$ cat config.mk
export PLATFORM = asap7
export DESIGN_NAME = uart_rx_cfg
export DESIGN_NICKNAME = d
export VERILOG_FILES = /design/src/rtl/uart_pkg.sv /design/src/rtl/sync_2ff.sv /design/src/rtl/uart_rx_cfg.sv
export SDC_FILE = /design/constraint.sdc
export NUM_CORES = 1
export LEC_CHECK = 0
export BUFFER_PORTS_ARGS = -buffer_cell BUFx2_ASAP7_75t_R
export CORE_MARGIN = 1.5
export CORE_UTILIZATION = 42
export CORNER = TC
export CTS_CLUSTER_DIAMETER = 20
export DETAILED_ROUTE_END_ITERATION = 10
export PLACE_DENSITY = 0.73
export SLEW_MARGIN = 20
export SYNTH_ARGS = -nofsm -noshare
export SYNTH_HDL_FRONTEND = slang
export SYNTH_HIERARCHICAL = 1
export SYNTH_MINIMUM_KEEP_SIZE = 0
export SYNTH_SLANG_ARGS = --single-unit
$ cat constraint.sdc
# times in ps, capacitances in fF
create_clock -name clk -period 250 [get_ports clk]
set_input_delay 50 -clock clk [delete_from_list [all_inputs] [get_ports clk]]
set_output_delay 50 -clock clk [all_outputs]
set_load 5 [all_outputs]
$ cat src/rtl/uart_pkg.sv
// Shared UART types and helpers: parity modes, receiver FSM states, baud divisor.
package uart_pkg;

    typedef enum logic [1:0] {
        PAR_NONE,
        PAR_ODD,
        PAR_EVEN
    } parity_e;

    typedef enum logic [2:0] {
        IDLE,
        START,
        DATA,
        PARITY,
        STOP,
        BRK_WAIT
    } rx_state_e;

    // Clocks per bit, rounded to nearest.
    function automatic int unsigned uart_div(input int unsigned freq, input int unsigned baud);
        return (freq + baud / 2) / baud;
    endfunction

endpackage

$ cat src/rtl/sync_2ff.sv
// Two-flop synchroniser for an asynchronous input; resets to 1 (idle line level).
module sync_2ff (
    input  logic clk,
    input  logic n_reset,
    input  logic d,
    output logic q
);

    logic meta;

    // Shift the async input through two flops.
    always_ff @(posedge clk) begin
        if (!n_reset) begin
            meta <= 1'b1;
            q    <= 1'b1;
        end else begin
            meta <= d;
            q    <= meta;
        end
    end

endmodule

$ cat src/rtl/uart_rx_cfg.sv
// Parametrised UART receiver: configurable width/parity/stop bits, error and
// break detection, one-word valid/ready holding register with sticky overrun.
module uart_rx_cfg
    import uart_pkg::*;
#(
    parameter int unsigned UART_CLK_FREQ = 24_000_000,
    parameter int unsigned UART_BAUD     = 115_200,
    parameter int unsigned DATA_BITS     = 8,
    parameter parity_e     PARITY        = PAR_NONE,
    parameter int unsigned STOP_BITS     = 1
) (
    input  logic                 clk,
    input  logic                 n_reset,
    input  logic                 uart_rxd,
    output logic [DATA_BITS-1:0] m_data,
    output logic                 m_par_err,
    output logic                 m_frm_err,
    output logic                 m_valid,
    input  logic                 m_ready,
    output logic                 brk,
    output logic                 overrun,
    input  logic                 clr_overrun
);

    localparam int unsigned DIV  = uart_div(UART_CLK_FREQ, UART_BAUD);
    localparam int unsigned HALF = DIV / 2;
    localparam int          CW   = $clog2(DIV + 1);
    localparam int          BW   = $clog2(DATA_BITS + 1);

    logic                 rxs;
    logic                 rxs_d;
    rx_state_e            state;
    logic [CW-1:0]        cnt;
    logic [BW-1:0]        bit_cnt;
    logic [DATA_BITS-1:0] shreg;
    logic                 par_bit;
    logic                 stop0;
    logic                 frm_acc;

    logic                 tick;
    logic                 par_err_c;
    logic                 is_brk;
    logic                 can_load;

    sync_2ff u_sync (
        .clk     (clk),
        .n_reset (n_reset),
        .d       (uart_rxd),
        .q       (rxs)
    );

    // Frame evaluation: sample strobe, parity check, break pattern, slot availability.
    always_comb begin
        tick      = (cnt == '0);
        par_err_c = 1'b0;
        if (PARITY != PAR_NONE)
            par_err_c = ((^shreg) ^ par_bit) != (PARITY == PAR_ODD);
        is_brk    = (shreg == '0) && ((PARITY == PAR_NONE) || !par_bit) && !stop0;
        can_load  = !m_valid || m_ready;
    end

    // Receiver FSM, bit sampling, holding register and status flags.
    always_ff @(posedge clk) begin
        if (!n_reset) begin
            state     <= IDLE;
            rxs_d     <= 1'b1;
            cnt       <= '0;
            bit_cnt   <= '0;
            shreg     <= '0;
            par_bit   <= 1'b0;
            stop0     <= 1'b1;
            frm_acc   <= 1'b0;
            m_data    <= '0;
            m_valid   <= 1'b0;
            m_par_err <= 1'b0;
            m_frm_err <= 1'b0;
            brk       <= 1'b0;
            overrun   <= 1'b0;
        end else begin
            rxs_d <= rxs;
            brk   <= 1'b0;
            if (m_valid && m_ready) m_valid <= 1'b0;
            if (clr_overrun)        overrun <= 1'b0;
            if (cnt != '0)          cnt     <= cnt - 1'b1;

            case (state)
                IDLE: begin
                    if (rxs_d && !rxs) begin
                        state <= START;
                        cnt   <= CW'(HALF - 1);
                    end
                end
                START: begin
                    if (tick) begin
                        if (rxs) begin
                            state <= IDLE;
                        end else begin
                            state   <= DATA;
                            cnt     <= CW'(DIV - 1);
                            bit_cnt <= '0;
                            frm_acc <= 1'b0;
                        end
                    end
                end
                DATA: begin
                    if (tick) begin
                        shreg <= {rxs, shreg[DATA_BITS-1:1]};
                        cnt   <= CW'(DIV - 1);
                        if (bit_cnt == BW'(DATA_BITS - 1)) begin
                            bit_cnt <= '0;
                            state   <= (PARITY == PAR_NONE) ? STOP : uart_pkg::PARITY;
                        end else begin
                            bit_cnt <= bit_cnt + 1'b1;
                        end
                    end
                end
                uart_pkg::PARITY: begin
                    if (tick) begin
                        par_bit <= rxs;
                        cnt     <= CW'(DIV - 1);
                        state   <= STOP;
                    end
                end
                STOP: begin
                    // bit_cnt reaching STOP_BITS means every stop sample is in:
                    // this is the completion cycle.
                    if (bit_cnt == BW'(STOP_BITS)) begin
                        state <= IDLE;
                        if (is_brk) begin
                            brk   <= 1'b1;
                            state <= BRK_WAIT;
                        end else if (can_load) begin
                            m_data    <= shreg;
                            m_par_err <= par_err_c;
                            m_frm_err <= frm_acc;
                            m_valid   <= 1'b1;
                        end else begin
                            overrun <= 1'b1;
                        end
                    end else if (tick) begin
                        if (bit_cnt == '0) stop0 <= rxs;
                        frm_acc <= frm_acc | ~rxs;
                        bit_cnt <= bit_cnt + 1'b1;
                        cnt     <= CW'(DIV - 1);
                    end
                end
                BRK_WAIT: begin
                    if (rxs) state <= IDLE;
                end
                default: state <= IDLE;
            endcase
        end
    end

endmodule

==> results.toml, run 1 <==
[outcome]
status = "finished with violations"
violations = "negative setup slack"

[worst_setup_path]
startpoint_type = "flip-flop"
crit_type = "flip-flop to flip-flop"
cp_max_fo = 5
path_cells = "BUFx3, XOR2x2, AND3x1, AO32x1, OR4x1, OA211x2"
critPathMaxStageDelay_ps = 75
arrival_ps = 310
slowest_stage = "DFFHQNx1"
cp.required_ps = 304
end_kind = "flip-flop"

[route]
antenna_left = 0
finalWirelength_um = 551
vias = 2263
drtPass1Iterations = 4
drt_iter0_markers = 57
drc = 0
wl_per_cell_um = 1.556
routed_via_density = 6.393

[clock_network]
clock_path_buffers = 2
cts.sinks = 40
clk_latency_ps = 55
htree_num_levels = 2
cts_tree = "built"
clkTransAtPathRegs_ps = 41
cts_buffers = 5
clockRootBuffer = "BUFx2"

[pwr]
power_density_mw_per_mm2 = 23410
ir_worst_vdd_uv = 5211
p_leak_nw = 37.86

[cells_and_area]
fin_area_um2 = 37.30
syn_to_final_growth_pct = 23.70
drive_above_1_share = 0.4456
antenna_cells = 0
utilization = 0.5466
fin_cells = 354
nNetsFinal = 298

[die]
placementRows = 30
core-area_um2 = 68.23
ioPinCount = 18
start_util = 0.4419
dieArea_um2 = 131.6
fp.dieH_um = 11.47
dieWidth_um = 11.47

[global_routing]
grt-ovfl-total = 0
grt_max_degree = 33
grt_pass1_vias = 2009
grt_pass1_wl_um = 897
track_usage = 0.04989

[yosys]
async_flop_share = 0
avgSynthCellArea_um2 = 0.1256
synth_fa_ha_area_frac = 0
synth_simple_gate_area_frac = 0.2645
synthXorXnorAreaFrac = 0.01064
syn_inst = 240
synth-seq-area-share = 0.3868
synth_warnings = 33
synth_area_um2 = 30.15
synth_flop_cell = "DFFHQNx1"
ys_ff_latch = 40
synth.distinct_cells = 34
synth_compound_area_frac = 0.2456
synth_comb_area_leader = "simple AND/OR/NAND/NOR gates"
synth_nets = 245

[placed_design]
routabilityCongestion = 0.5210
dp_hpwl_um = 405.2
placed_area_um2 = 35.14
dp.cells = 338
port_buffers = 16

[sta]
maxSlewViolCount = 0
fin_crit_ps = 256.6
holdWs_ps = 18.31
tightest_slew_ps = 53.24
setup_viol = 14
grt_setup_unrepaired = "yes"
timing.final.crit_share = 1.026
fin_ws_ps = -6.584
hold_viol = 0
fin_skew_ps = 5.574
fmax_mhz = 3897
slew_headroom = 0.8336

[run]
max-cap-violations = 0

[min_path]
hp-class = "input port to flip-flop"
layout make-up:
| type | instances | area, um2 |
|---|---|---|
| Clock inverter | 1 | 0.07290 |
| Clock buffer | 7 | 1.006 |
| Multi-Input combinational cell | 151 | 16.11 |
| Tie cell | 1 | 0.04374 |
| Inverter | 36 | 1.604 |
| Sequential cell | 40 | 11.66 |
| Tap cell | 60 | 1.750 |
| Timing Repair Buffer | 58 | 5.045 |
| Fill cell | 356 | 30.94 |
critical path, delay by kind of cell, from the launching register on:
family,cells,cell delay [ps]
AOI/OAI and AO/OA,2,67
xor gates and xnor gates,1,30
buffers and inverters,1,30
DFF,1,75
and+or+nand+nor,2,52
layer usage:
metal / GRT usage / vias up / wire [um]
M7: 0 / - / 0
M6: 0 / 0 / 0
M5: 0.01295 / 0 / 10
M4: 0.01644 / 11 / 52
M3: 0.09786 / 108 / 272
M2: 0.1147 / 1192 / 216
M1: - / 952 / -
metrics by stage:
step	setup WS (ps)	setup TNS, ps	total power, mW
global placement	-2.773	-2.773	0.7084
CTS	-3.456	-26.23	0.8587
global route	-14.08	-173.3	0.9015
detailed placement	-7.727	-22.53	0.7123
finish	-6.584	-66.69	0.8732
floorplan	-11.76	-47.25	0.6202
registers in the layout, summed over array words and instances, names as in the netlist, 3 cells and up:
register / flops
shreg: 8
cnt: 8
state: 3
bit_cnt: 4
m_data: 8
synthesized netlist by cell type (2+ instances only):
library cell	instances	area, um2
AND2x2	8	0.6998
AND3x1	13	1.137
AND4x1	12	1.225
AND5x1	4	0.4666
AO21x1	16	1.400
AO221x1	2	0.2916
AO32x1	2	0.2333
AOI21x1	3	0.3499
BUFx2	6	0.4374
BUFx3	2	0.1750
BUFx6f	2	0.2916
DFFHQNx1	40	11.66
INVx1	34	1.487
INVx2	2	0.1166
NAND2x1	17	1.487
NAND2x2	3	0.4374
NOR2x1	7	0.6124
OA211x2	27	3.149
OA21x2	11	1.123
OA31x2	2	0.4374
OR2x2	2	0.1750
OR3x1	8	0.6998
OR4x1	6	0.6124
worst paths after layout:
check	start	endpoint	slack (ps)	cells after the start
setup / recovery	state[1]$_SDFFE_PN0P_	bit_cnt[3]$_SDFFE_PN0P_	-7	6
hold / removal	n_reset	rxs_d$_SDFF_PN1_	18	2
setup reg to reg	state[1]$_SDFFE_PN0P_	bit_cnt[3]$_SDFFE_PN0P_	-7	6
hold reg to reg	u_sync/meta$_SDFF_PN1_	u_sync/q$_SDFF_PN1_	49	1
cells by family after synthesis:
| logic type | Yosys count |
|---|---|
| AOI/OAI and AO/OA | 66 |
| xor gates and xnor gates | 2 |
| buffers and inverters | 48 |
| DFF | 40 |
| other | 1 |
| and+or+nand+nor | 83 |
placed cells by master (no fill, tap or decap), types with 11 or more instances in the layout:
cell type	n
AO21x1	15
INVx1	34
BUFx3	36
AND4x1	11
AND3x1	11
NAND2x1	16
OA21x2	11
DFFHQNx1	40
OA211x2	27
BUFx2	23
timing repair:
| item | CTS | global route |
|---|---|---|
| hold buffers | 0 | 1 |
| endpoints found under the setup margin | 16 | 21 |
| resized for setup | 3 | 5 |
| pin swaps | 19 | 12 |
| setup buffers | 3 | 3 |
| cloned | 0 | 1 |
| endpoints found under the hold margin | 0 | 1 |
where the power goes:
part / internal, mW / leakage (nW) / switching, mW / total [mW]
Combinational: 0.248 / 27.6 / 0.214 / 0.462
Clock: 0.0783 / 1.44 / 0.0673 / 0.146
Sequential: 0.245 / 8.83 / 0.0208 / 0.266
Total: 0.571 / 37.9 / 0.302 / 0.873
No activity file was read; power rests on OpenSTA's default activity.
==> run 2: changes to the inputs <==
Settings changed: CTS_BUF_LIST set to BUFx8_ASAP7_75t_R, SETUP_SLACK_MARGIN set to 15.0.
Clock period 250 ps to 220 ps, I/O delays scaled along.
==> run 2 against run 1 <==
  * The flow still finishes with violations (negative setup slack)
  * Core utilization increased by 4.1 points
  * Critical path type unchanged
  * Critical endpoint is now m_data[2]$_SDFFE_PN0P_
  * Sequential share of layout area fell by 2.2 points
  * Setup slack lost 30 ps
  * Highest routed layer unchanged
  * Power rose by 26%
==> results.toml, run 2 (synthesis results as in run 1) <==
[worst_setup_path]
cp_max_fo = 9
r2r_start = "bit_cnt[2]$_SDFFE_PN0P_"
critPathMaxStageDelay_ps = 57
path_cells = "BUFx3, NAND3x2, OR4x1, OR3x1, BUFx6f, NAND2x1, OA211x2"
r2r_slack_ps = -36
crit_type = "flip-flop to flip-flop"
path_buf_inv = 2
startpoint_type = "flip-flop"
end_kind = "flip-flop"
arrival_ps = 293
cp-startpoint = "bit_cnt[2]$_SDFFE_PN0P_"
cp.required_ps = 257
critical_path.top_delay_family = "simple AND/OR/NAND/NOR gates"
slowest_stage = "DFFHQNx1"

[min_path]
hold_start = "uart_rxd"
hp-class = "input port to flip-flop"

[global_routing]
grt_pass1_wl_um = 966
grt_max_degree = 34
grt_pass1_vias = 2166
track_usage = 0.05341
m2_usage = 0.1263
grt-ovfl-total = 0
use_m3 = 0.1031
gr-usage-m4 = 0.01584
top_usage_layer = "M2"

[cells_and_area]
utilization = 0.5878
final_cell_mix = "BUFx3, DFFHQNx1, INVx1"
antenna_cells = 0
fin_area_um2 = 40.11
largestRegisters = "cnt x8, m_data x8, shreg x8"
final_common_cell = "BUFx3"
drive_above_1_share = 0.4905
syn_to_final_growth_pct = 33.03
fin_cells = 376
nNetsFinal = 320

[route]
drt_iter0_markers = 37
routed_via_density = 6.436
antenna_left = 0
finalWirelength_um = 577
wl_per_cell_um = 1.535
drc = 0
drtPass1Iterations = 5
vias = 2420

[placed_design]
dp_hpwl_um = 415.3
routabilityCongestion = 0.5184
port_buffers = 16
dp.cells = 351
placed_area_um2 = 36.33
dp_slack_ps = -40.28

[sta]
fin_skew_ps = 3.107
timing.final.crit_share = 1.165
grt_setup_unrepaired = "yes"
fin_crit_ps = 256.3
tightest_slew_ps = 51.41
fin_tns_setup_ps = -737.7
maxSlewViolCount = 0
setup_viol = 35
slew_headroom = 0.8393
fin_ws_ps = -36.25
fmax_mhz = 3902
holdWs_ps = 9.391
hold_viol = 0

[clock_network]
clkTransAtPathRegs_ps = 18
clk_latency_ps = 49
clockRootBuffer = "BUFx8"
cts.sinks = 40
cts_buffers = 5
cts_tree = "built"
clock_path_buffers = 2
htree_num_levels = 2
holdBufCountCts = 0

[pwr]
power_density_mw_per_mm2 = 27450
p_leak_nw = 42.99
power_mw = 1.101
ir_worst_vdd_uv = 6104

[die]
start_util = 0.4419
dieArea_um2 = 131.6
ioPinCount = 18
fp.dieH_um = 11.47
dieWidth_um = 11.47
placementRows = 30
core-area_um2 = 68.23

[outcome]
status = "finished with violations"
violations = "negative setup slack"

[run]
max-cap-violations = 0
[run 2: cell types whose count changed in the layout (fill, tap and decap cells not counted), moves of 2 or more]
cell     before  now
NAND2x1      16   14
INVx4         0    2
BUFx6f        4    8
BUFx3        36   53
NAND2x2       4    6
BUFx8         0    5
BUFx2        23   17
AND3x2        2    0
[run 2: final cells by class]
class | instances | area [um2]
timing repair buffer | 80 | 7.421
sequential | 40 | 11.66
clock inverter | 3 | 0.2770
fill | 334 | 28.12
tie | 1 | 0.04374
clock buffer | 5 | 0.8748
tap | 60 | 1.750
inverter | 36 | 1.633
multi-input combinational | 151 | 16.45
[run 2: final timing paths]
| check | depth (start not counted) | end |
|---|---|---|
| max | 7 | m_data[2]$_SDFFE_PN0P_ |
| min | 3 | u_sync/meta$_SDFF_PN1_ |
| max reg2reg | 7 | m_data[2]$_SDFFE_PN0P_ |
| min reg2reg | 1 | u_sync/q$_SDFF_PN1_ |
[run 2: report_power, final]
group / internal, mW / leakage [nW] / switching (mW) / total [mW]
Combinational: 0.357 / 32.6 / 0.270 / 0.627
Clock: 0.0850 / 1.53 / 0.0834 / 0.168
Sequential: 0.281 / 8.83 / 0.0246 / 0.306
Total: 0.723 / 43.0 / 0.378 / 1.10
[run 2: per-layer routing]
| metal | routed length, um | vias up |
|---|---|---|
| M5 | 10 | 0 |
| M7 | 0 | - |
| M1 | - | 995 |
| M4 | 44 | 15 |
| M6 | 0 | 0 |
| M3 | 280 | 114 |
| M2 | 242 | 1296 |
[run 2: what timing repair did]
item	in CTS	in global routing
setup endpoints to repair	34	37
pin swaps	20	28
setup buffers	8	7
gates cloned	0	2
hold endpoints to repair	0	0
resized for setup	11	10
[run 2: tightest hold or removal path: stages]
cell	delay, ps
BUFx2	16
INVx2	7
NAND2x2	6
==> run 3: changes to the inputs <==
Settings changed: MAX_ROUTING_LAYER set to M5.
==> run 3 against run 2 <==
  * The flow still finishes with violations (negative setup slack)
  * Fmax up 0.75%
  * Die area is the same
  * Global-route usage grew 1.3 points
  * First-iteration DRC count is 140% higher
  * Via count fell by 4.1%
  * Clock power decreased by 4%
  * Wire length is 3.5% lower
  * Clock skew shrank 0.62 ps
  * Final cell count down 2.4%
  * Critical path depth shrank 1
  * Critical path type unchanged
  * Highest routed layer unchanged
==> results.toml, run 3 (synthesis results as in run 1) <==
[placed_design]
dp_hpwl_um = 409.5
port_buffers = 16
dp_slack_ps = -39.72
dp.cells = 351
routabilityCongestion = 0.5410

[sta]
setup_viol = 24
fin_ws_ps = -34.35
slew_headroom = 0.8343
holdWs_ps = 10.33
hold_viol = 0
fin_crit_ps = 254.3
tightest_slew_ps = 53.03
fin_skew_ps = 2.489
maxSlewViolCount = 0
timing.final.crit_share = 1.156
grt_setup_unrepaired = "yes"
fmax_mhz = 3932

[cells_and_area]
fin_cells = 367
final_cell_mix = "BUFx3, DFFHQNx1, INVx1"
antenna_cells = 0
final_common_cell = "BUFx3"
nNetsFinal = 311
drive_above_1_share = 0.4821
utilization = 0.5748
largestRegisters = "cnt x8, m_data x8, shreg x8"
syn_to_final_growth_pct = 30.08

[clock_network]
cts.sinks = 40
clock_path_buffers = 2
clkTransAtPathRegs_ps = 17
cts_tree = "built"
cts_buffers = 5
htree_num_levels = 2
holdBufCountCts = 0
clockRootBuffer = "BUFx8"
clk_latency_ps = 48

[worst_setup_path]
cp.required_ps = 264
path_buf_inv = 1
startpoint_type = "flip-flop"
slowest_stage = "DFFHQNx1"
crit_type = "flip-flop to flip-flop"
critical_path.top_delay_family = "simple AND/OR/NAND/NOR gates"
critPathMaxStageDelay_ps = 58
cp_max_fo = 4
path_cells = "BUFx3, OR3x1, OR2x2, AO32x1, OR3x1, OA211x2"
arrival_ps = 298
path_common_cell = "OR3x1"
end_kind = "flip-flop"

[global_routing]
use_m3 = 0.09238
m2_usage = 0.1236
grt_pass1_wl_um = 917
track_usage = 0.06617
top_usage_layer = "M2"
gr-usage-m4 = 0.01644
grt_pass1_vias = 2093
grt_max_degree = 34
grt-ovfl-total = 0

[route]
drtPass1Iterations = 4
routed_via_density = 6.322
finalWirelength_um = 557
drt_iter0_markers = 87
antenna_left = 0
wl_per_cell_um = 1.518
vias = 2320
drc = 0

[die]
start_util = 0.4419
dieWidth_um = 11.47
fp.dieH_um = 11.47
dieArea_um2 = 131.6
core-area_um2 = 68.23
ioPinCount = 18
placementRows = 30

[min_path]
hp-class = "input port to flip-flop"

[run]
max-cap-violations = 0

[pwr]
power_density_mw_per_mm2 = 26610
sw_frac_of_total = 0.3449
combPwrFrac = 0.552
p_leak_nw = 41.44
p_int_mw = 0.6837
power_frac_clock = 0.155
switchingPower_mw = 0.3600
pwr-share-seq = 0.293
ir_worst_vdd_uv = 6352

[outcome]
violations = "negative setup slack"
status = "finished with violations"
==> run 3: cell count changes in the layout (fill, tap and decap cells not counted), sizes merged <==
cell | before | now
BUF | 85 | 76
==> run 3: metal layers <==
layer,wire (um),share of wire
M2,243,0.44
M3,259,0.46
M4,42,0.075
M5,11,0.020
M6,0,0
M7,0,0
==> run 3: cell type report <==
class	count	area, um2
fillers	335	29.01
multi-input cells	151	16.46
flip-flops and latches	40	11.66
repair buffers	71	6.590
well taps	60	1.750
inverters	36	1.618
clock buffers	5	0.8748
clock inverters	3	0.2187
tie cells	1	0.04374
==> run 3: final timing paths <==
kind	from	to	slack [ps]	depth (start not counted)
max	bit_cnt[2]$_SDFFE_PN0P_	state[2]$_SDFFE_PN0P_	-34	6
min	uart_rxd	u_sync/meta$_SDFF_PN1_	10	3
max reg2reg	bit_cnt[2]$_SDFFE_PN0P_	state[2]$_SDFFE_PN0P_	-34	6
min reg2reg	u_sync/meta$_SDFF_PN1_	u_sync/q$_SDFF_PN1_	51	1
==> run 3: tightest hold or removal path, delay by kind of cell <==
| family | cells | cell delay [ps] |
|---|---|---|
| and+or+nand+nor | 1 | 6 |
| buffers and inverters | 2 | 22 |
==> run 3: through the flow <==
stage / area, um2 / setup TNS [ps] / total power, mW
floorplan: 30.44 / -770.6 / 0.7080
global placement: 36.33 / -731.3 / 0.8230
detailed placement: 36.33 / -768.6 / 0.8271
CTS: 38.02 / -642.8 / 0.9983
global route: 39.22 / -758.4 / 1.076
finish: 39.22 / -612.1 / 1.044
==> run 3: power by group through the flow <==
| stage | clock, mW | sequential [mW] | combinational (mW) |
|---|---|---|---|
| after floorplan | 0 | 0.323 | 0.385 |
| after global placement | 0 | 0.315 | 0.508 |
| after detailed placement | 0 | 0.315 | 0.512 |
| after CTS | 0.163 | 0.308 | 0.528 |
| after global routing | 0.170 | 0.308 | 0.598 |
| final | 0.161 | 0.306 | 0.576 |
==> run 3: what timing repair did <==
item                                    in CTS  in global routing
endpoints found under the setup margin      34                 37
resized for setup                            5                 14
pin swaps                                   19                 18
cloned                                       0                  0
setup buffers                                3                  5
